`config.mk`:
```
export PLATFORM = asap7
export DESIGN_NAME = id_operand_fetch_flat
export DESIGN_NICKNAME = d
export VERILOG_FILES = /design/src/rtl/id_operand_fetch_if.sv /design/src/rtl/id_operand_fetch.sv /design/src/flat_wrapper.sv
export SDC_FILE = /design/constraint.sdc
export NUM_CORES = 2
export LEC_CHECK = 0
export BUFFER_PORTS_ARGS = -buffer_cell BUFx2_ASAP7_75t_R
export CAP_MARGIN = 10
export CELL_PAD_IN_SITES_DETAIL_PLACEMENT = 0
export CELL_PAD_IN_SITES_GLOBAL_PLACEMENT = 1
export CORE_MARGIN = 1.5
export CORE_UTILIZATION = 46
export CORNER = WC
export DETAILED_ROUTE_END_ITERATION = 8
export HOLD_SLACK_MARGIN = 3.0
export PLACE_DENSITY = 0.78
export SYNTH_ARGS = -nofsm -noshare
export SYNTH_HDL_FRONTEND = slang
export SYNTH_SLANG_ARGS = --single-unit
```
`constraint.sdc`:
```
# times in ps, capacitances in fF
create_clock -name clk -period 585 [get_ports clk]
set_input_delay 29.25 -clock clk [delete_from_list [all_inputs] [get_ports clk]]
set_output_delay 29.25 -clock clk [all_outputs]
set_load 0.5 [all_outputs]
```
`src/rtl/id_operand_fetch_if.sv`:
```
// rtl/id_operand_fetch_if.sv - writeback, bypass, ID-source and ID/EX operand signals of id_operand_fetch
interface id_operand_fetch_if #(
  parameter int DATA_WIDTH          = 32,
  parameter int REG_FILE_ADDR_WIDTH = 5
);
  logic                           reg_w_en_in;
  logic [REG_FILE_ADDR_WIDTH-1:0] rd_addr_in;
  logic [DATA_WIDTH-1:0]          reg_data_in;

  logic                           id_valid;
  logic [REG_FILE_ADDR_WIDTH-1:0] rs1_addr;
  logic [REG_FILE_ADDR_WIDTH-1:0] rs2_addr;
  logic                           rs1_used;
  logic                           rs2_used;

  logic                           ex_reg_w_en;
  logic [REG_FILE_ADDR_WIDTH-1:0] ex_rd_addr;
  logic [DATA_WIDTH-1:0]          ex_reg_data;
  logic                           ex_is_load;

  logic                           me_reg_w_en;
  logic [REG_FILE_ADDR_WIDTH-1:0] me_rd_addr;
  logic [DATA_WIDTH-1:0]          me_reg_data;
  logic                           me_data_valid;

  logic                           hold_in;
  logic                           flush_in;

  logic                           stall_req;
  logic                           op_valid;
  logic [DATA_WIDTH-1:0]          rs1_data_out;
  logic [DATA_WIDTH-1:0]          rs2_data_out;

  modport master (
    output reg_w_en_in, rd_addr_in, reg_data_in,
    output id_valid, rs1_addr, rs2_addr, rs1_used, rs2_used,
    output ex_reg_w_en, ex_rd_addr, ex_reg_data, ex_is_load,
    output me_reg_w_en, me_rd_addr, me_reg_data, me_data_valid,
    output hold_in, flush_in,
    input  stall_req, op_valid, rs1_data_out, rs2_data_out
  );

  modport slave (
    input  reg_w_en_in, rd_addr_in, reg_data_in,
    input  id_valid, rs1_addr, rs2_addr, rs1_used, rs2_used,
    input  ex_reg_w_en, ex_rd_addr, ex_reg_data, ex_is_load,
    input  me_reg_w_en, me_rd_addr, me_reg_data, me_data_valid,
    input  hold_in, flush_in,
    output stall_req, op_valid, rs1_data_out, rs2_data_out
  );
endinterface

```
`src/rtl/id_operand_fetch.sv`:
```
// rtl/id_operand_fetch.sv - register file, EX/ME/WB operand bypass, load-use stall and ID/EX operand register
module id_operand_fetch #(
  parameter int DATA_WIDTH          = 32,
  parameter int REG_FILE_ADDR_WIDTH = 5,
  parameter int NUM_REGS            = 2 ** REG_FILE_ADDR_WIDTH
) (
  input logic               clk,
  input logic               _rst,
  id_operand_fetch_if.slave bus
);
  typedef logic [REG_FILE_ADDR_WIDTH-1:0] addr_t;
  typedef logic [DATA_WIDTH-1:0]          data_t;

  data_t regs [NUM_REGS];

  logic  ex_w, me_w, wb_w, ex_load, me_final;
  addr_t ex_rd, me_rd, wb_rd;
  data_t ex_d, me_d, wb_d;

  assign ex_w     = bus.ex_reg_w_en;
  assign ex_rd    = bus.ex_rd_addr;
  assign ex_d     = bus.ex_reg_data;
  assign ex_load  = bus.ex_is_load;
  assign me_w     = bus.me_reg_w_en;
  assign me_rd    = bus.me_rd_addr;
  assign me_d     = bus.me_reg_data;
  assign me_final = bus.me_data_valid;
  assign wb_w     = bus.reg_w_en_in;
  assign wb_rd    = bus.rd_addr_in;
  assign wb_d     = bus.reg_data_in;

  // Youngest producer wins; WB write-through covers the same-cycle array write.
  function automatic data_t fwd_value(input addr_t a);
    data_t v;
    if (a == '0)                   v = '0;
    else if (ex_w && ex_rd == a)   v = ex_d;
    else if (me_w && me_rd == a)   v = me_d;
    else if (wb_w && wb_rd == a)   v = wb_d;
    else                           v = regs[a];
    return v;
  endfunction

  // A younger EX match hides the ME producer, so only EX load state matters then.
  function automatic logic hazard(input addr_t a, input logic used);
    logic ex_match, haz_ex, haz_me;
    ex_match = ex_w && (ex_rd == a);
    haz_ex   = used && (a != '0) && ex_match && ex_load;
    haz_me   = used && (a != '0) && me_w && !me_final && (me_rd == a) && !ex_match;
    return haz_ex || haz_me;
  endfunction

  data_t rs1_fwd, rs2_fwd;
  logic  stall;

  always_comb begin
    rs1_fwd = fwd_value(bus.rs1_addr);
    rs2_fwd = fwd_value(bus.rs2_addr);
    stall   = bus.id_valid &&
              (hazard(bus.rs1_addr, bus.rs1_used) || hazard(bus.rs2_addr, bus.rs2_used));
  end

  assign bus.stall_req = stall;

  always_ff @(posedge clk or negedge _rst) begin
    if (!_rst) begin
      regs <= '{default: '0};
    end else if (wb_w && wb_rd != '0) begin
      regs[wb_rd] <= wb_d;
    end
  end

  logic  op_valid_q;
  data_t rs1_q, rs2_q;

  always_ff @(posedge clk or negedge _rst) begin
    if (!_rst) begin
      op_valid_q <= 1'b0;
      rs1_q      <= '0;
      rs2_q      <= '0;
    end else if (bus.flush_in) begin
      op_valid_q <= 1'b0;
      rs1_q      <= '0;
      rs2_q      <= '0;
    end else if (bus.hold_in) begin
      op_valid_q <= op_valid_q;
    end else if (stall) begin
      op_valid_q <= 1'b0;
    end else begin
      op_valid_q <= bus.id_valid;
      rs1_q      <= rs1_fwd;
      rs2_q      <= rs2_fwd;
    end
  end

  assign bus.op_valid     = op_valid_q;
  assign bus.rs1_data_out = rs1_q;
  assign bus.rs2_data_out = rs2_q;
endmodule
```
`src/flat_wrapper.sv`:
```
// flat-port wrapper written by rule: the top's interface ports become plain ports
module id_operand_fetch_flat 
#(
  parameter int DATA_WIDTH          = 32,
  parameter int REG_FILE_ADDR_WIDTH = 5,
  parameter int NUM_REGS            = 2 ** REG_FILE_ADDR_WIDTH
)
  (clk, _rst, bus_reg_w_en_in, bus_rd_addr_in, bus_reg_data_in, bus_id_valid, bus_rs1_addr, bus_rs2_addr, bus_rs1_used, bus_rs2_used, bus_ex_reg_w_en, bus_ex_rd_addr, bus_ex_reg_data, bus_ex_is_load, bus_me_reg_w_en, bus_me_rd_addr, bus_me_reg_data, bus_me_data_valid, bus_hold_in, bus_flush_in, bus_stall_req, bus_op_valid, bus_rs1_data_out, bus_rs2_data_out);
  id_operand_fetch_if #(.DATA_WIDTH(DATA_WIDTH), .REG_FILE_ADDR_WIDTH(REG_FILE_ADDR_WIDTH)) bus_i ();
  input logic clk;
  input logic _rst;
  input wire logic [$bits(bus_i.reg_w_en_in)-1:0] bus_reg_w_en_in;
  input wire logic [$bits(bus_i.rd_addr_in)-1:0] bus_rd_addr_in;
  input wire logic [$bits(bus_i.reg_data_in)-1:0] bus_reg_data_in;
  input wire logic [$bits(bus_i.id_valid)-1:0] bus_id_valid;
  input wire logic [$bits(bus_i.rs1_addr)-1:0] bus_rs1_addr;
  input wire logic [$bits(bus_i.rs2_addr)-1:0] bus_rs2_addr;
  input wire logic [$bits(bus_i.rs1_used)-1:0] bus_rs1_used;
  input wire logic [$bits(bus_i.rs2_used)-1:0] bus_rs2_used;
  input wire logic [$bits(bus_i.ex_reg_w_en)-1:0] bus_ex_reg_w_en;
  input wire logic [$bits(bus_i.ex_rd_addr)-1:0] bus_ex_rd_addr;
  input wire logic [$bits(bus_i.ex_reg_data)-1:0] bus_ex_reg_data;
  input wire logic [$bits(bus_i.ex_is_load)-1:0] bus_ex_is_load;
  input wire logic [$bits(bus_i.me_reg_w_en)-1:0] bus_me_reg_w_en;
  input wire logic [$bits(bus_i.me_rd_addr)-1:0] bus_me_rd_addr;
  input wire logic [$bits(bus_i.me_reg_data)-1:0] bus_me_reg_data;
  input wire logic [$bits(bus_i.me_data_valid)-1:0] bus_me_data_valid;
  input wire logic [$bits(bus_i.hold_in)-1:0] bus_hold_in;
  input wire logic [$bits(bus_i.flush_in)-1:0] bus_flush_in;
  output wire logic [$bits(bus_i.stall_req)-1:0] bus_stall_req;
  output wire logic [$bits(bus_i.op_valid)-1:0] bus_op_valid;
  output wire logic [$bits(bus_i.rs1_data_out)-1:0] bus_rs1_data_out;
  output wire logic [$bits(bus_i.rs2_data_out)-1:0] bus_rs2_data_out;
  assign bus_i.reg_w_en_in = bus_reg_w_en_in;
  assign bus_i.rd_addr_in = bus_rd_addr_in;
  assign bus_i.reg_data_in = bus_reg_data_in;
  assign bus_i.id_valid = bus_id_valid;
  assign bus_i.rs1_addr = bus_rs1_addr;
  assign bus_i.rs2_addr = bus_rs2_addr;
  assign bus_i.rs1_used = bus_rs1_used;
  assign bus_i.rs2_used = bus_rs2_used;
  assign bus_i.ex_reg_w_en = bus_ex_reg_w_en;
  assign bus_i.ex_rd_addr = bus_ex_rd_addr;
  assign bus_i.ex_reg_data = bus_ex_reg_data;
  assign bus_i.ex_is_load = bus_ex_is_load;
  assign bus_i.me_reg_w_en = bus_me_reg_w_en;
  assign bus_i.me_rd_addr = bus_me_rd_addr;
  assign bus_i.me_reg_data = bus_me_reg_data;
  assign bus_i.me_data_valid = bus_me_data_valid;
  assign bus_i.hold_in = bus_hold_in;
  assign bus_i.flush_in = bus_flush_in;
  assign bus_stall_req = bus_i.stall_req;
  assign bus_op_valid = bus_i.op_valid;
  assign bus_rs1_data_out = bus_i.rs1_data_out;
  assign bus_rs2_data_out = bus_i.rs2_data_out;
  id_operand_fetch #(.DATA_WIDTH(DATA_WIDTH), .REG_FILE_ADDR_WIDTH(REG_FILE_ADDR_WIDTH), .NUM_REGS(NUM_REGS)) u_core (.clk(clk), ._rst(_rst), .bus(bus_i));
endmodule
```
==> flow_summary.ini <==
[worst_setup_path]
startpoint_type = flop
critPathKind = flop to flop
crit_fanout = 3
worstSetupEndpointType = flop
critPathRequiredTime_ps = 680
cp.arrival_ps = 616

[clock_network]
cts.clk_slew.worst_paths_ps = 21
numClockSinks = 1057
cts_buffers = 66
ctsHtreeMaxLevel = 3
clockRootBuffer = BUFx16f
clock_latency_ps = 134
cts_max_path_buffers = 3
cts_tree = done

[pwr]
p_total_w = 0.00593
max-vdd-ir-drop_uv = 3160
leakagePower_nw = 9910
power_density_nw_per_um2 = 5400

[routing]
wl_per_cell_microns = 3.76
dr.pass1.iters = 5
drc = 0
routed_wirelength_microns = 33700
avgViaCountPerCell = 8.98
ant_nets = 0
drt-initial-drc-count = 2628
dr_total_vias = 80500

[logic_synthesis]
ys_top_cells_by_area = DFFASRHQNx1 40%, AO21x1 13%, NOR2x1 12%
synth_seq_area_share_pct = 40.2
postSynthAreaPerCell_sq_um = 0.135
syn_inst = 7387
ys.flop_type = DFFASRHQNx1
synth-async-reset-ratio_pct = 100
yosysWarnings = 1
synth_top_area_cell = DFFASRHQNx1
synth_area_sq_um = 997
ys_ff_latch = 1057
ys_types = 40
netlist.area_leader.share_pct = 40.2

[global_route]
use_m4_pct = 7.30
busiest_layer = M2
grt_pass1_vias = 66500
grt_usage_pct = 15.9
m2_usage_pct = 36.7
grt-ovfl-total = 0
grt_pass1_wl_microns = 46300
grt_max_degree = 78
use_m3_pct = 31.3

[final_layout]
drive_above_1_share_pct = 26.5
syn_to_final_growth_pct = 10.1
n_fill_cell = 10900
final_net_count = 8613
diodes = 0
utilization_pct = 51.1

[sta]
fin_skew_ps = 11.7
final.min_clock_period_ps = 521
fin_crit_sh_pct = 89.1
max_freq_mhz = 1920
setup_viol = 0
rsz0062_at_grt = no
max_slew_margin_pct = 14.4
drv_slew = 0
fin_tns_setup_ps = 0
worst_pin_slew_ps = 274
hold_viol = 0

[job]
max_cap_violations = 0

[place]
hpwlAfterDp_microns = 21500
place_congestion = 0.621
io_buffers = 198

[floorplan]
coreArea_sq_um = 2150
die-area_sq_um = 2460
initial_core_util_pct = 46.4
num_io_pins = 199
die_y_microns = 49.6
rows = 171
die_x_microns = 49.6

[status]
status = completed

[hold_path]
hold_class = primary input to flop
-- Yosys cell counts (5+ instances only) --
library cell and instances:
DFFASRHQNx1 1057, NOR2x1 1342, AOI211x1 122, OA33x2 62, AND3x1 27, BUFx12f 6
OA221x2 63, AO211x2 63, BUFx4f 22, AND4x1 18, NAND2x1 443, BUFx2 645
OA21x2 201, BUFx6f 30, OR2x2 224, OA211x2 551, XNOR2x1 5, BUFx3 127
AND2x2 145, AO221x1 191, AO21x1 1492, XNOR2x2 15, INVx1 437, AO32x1 65
-- critical path, cell delays in order, from the launching register on --
cell         delay [ps]
DFFASRHQNx1         106
OR2x2                44
OA211x2              56
AOI211x1             23
OA33x2               56
AO211x2              49
AO221x1              71
AO32x1               49
BUFx2                28
-- logic make-up after synthesis --
| group | count (synthesis) | synth area share (%) |
|---|---|---|
| AO/OA/AOI/OAI | 2819 | 31.3 |
| buffers and inverters | 1272 | 8.63 |
| XOR/XNOR | 24 | 0.393 |
| flip-flops | 1057 | 40.2 |
| other | 1 | 0.00439 |
| AND/OR/NAND/NOR | 2214 | 19.5 |
-- cells in the final DEF, fill, tap and decap left out, types with 3 or more instances in the layout --
master and count:
BUFx5 52, DFFASRHQNx1 1057, XNOR2x1 5, AOI211x1 122
AO211x2 63, INVx1 433, AO32x1 65, OA221x2 63
NOR2x1 1342, OR2x2 224, OA21x2 201, BUFx6f 125
AO221x1 191, AO21x1 1492, OA33x2 62, BUFx8 21
INVx4 8, OR5x1 4, BUFx10 10, OR4x1 3
NAND2x1 443, XOR2x2 4, AND3x1 27, BUFx2 550
INVx3 7, TIEHIx1 1057, BUFx24 62, NAND3x1 3
AND2x2 145, XNOR2x2 15, AND4x1 18, BUFx3 77
BUFx16f 9, OA211x2 551
-- state kept, by name (all words and copies together), names as in the netlist --
signal / count
u_core.bus.op_valid: 1
u_core.bus.rs1_data_out: 32
u_core.bus.rs2_data_out: 32
u_core.regs: 992
-- report_power, final --
group | switching [W] | leakage [nW] | internal, W
logic | 0.000797 | 6410 | 0.000974
clock network | 0.000633 | 793 | 0.00106
registers | 0.000393 | 2700 | 0.00206
-- timing repair --
action	CTS	global route
hold endpoints to repair	748	0
hold buffers	215	0
setup buffers	0	0
-- per-layer routing --
layer / wire length (microns) / vias up / share of wire (%)
M2: 10600 / 45400 / 31
M5: 1000 / 23 / 3.0
M7: 5 / - / 0.015
M3: 15700 / 7839 / 47
M1: - / 26500 / -
M4: 6320 / 662 / 19
M6: 8 / 5 / 0.024
-- worst paths after layout --
kind | cells past startpoint | from | slack [ps] | endpoint
max in group asynchronous | 7 | _rst | 304 | u_core.regs[437]
worst min-delay path | 3 | bus_reg_data_in[29] | 18 | u_core.regs[221]
worst max register to register | 8 | u_core.regs[497] | 64 | u_core.bus.rs2_data_out[17]
min in group asynchronous | 5 | _rst | 26 | u_core.regs[144]
worst min register to register | 2 | u_core.bus.rs1_data_out[17] | 101 | u_core.bus.rs1_data_out[17]
worst max-delay path | 8 | u_core.regs[497] | 64 | u_core.bus.rs2_data_out[17]
-- cell type report --
type,instances,area [sq um],area share (%)
multi-input combinational,5057,510,46.5
sequential,1057,401,36.5
timing repair buffer,799,71.5,6.52
tie,1057,46.2,4.21
clock buffer,109,35.5,3.24
inverter,442,19.7,1.80
tap,428,12.5,1.14
clock inverter,10,0.875,0.0797
-- per-stage QoR --
step	worst slack [ps]	hold slack, ps	instance area, sq um	instances
3_5_place_dp	1.26	53.1	1050	8625
3_3_place_gp	7.03	52.3	1050	8625
5_1_grt	61.1	11.2	1100	8959
6_report	63.9	17.6	1100	8959
4_1_cts	75.6	3.10	1100	8959
2_1_floorplan	109	1.00	1040	8443
(Power assumes the default switching activity.)
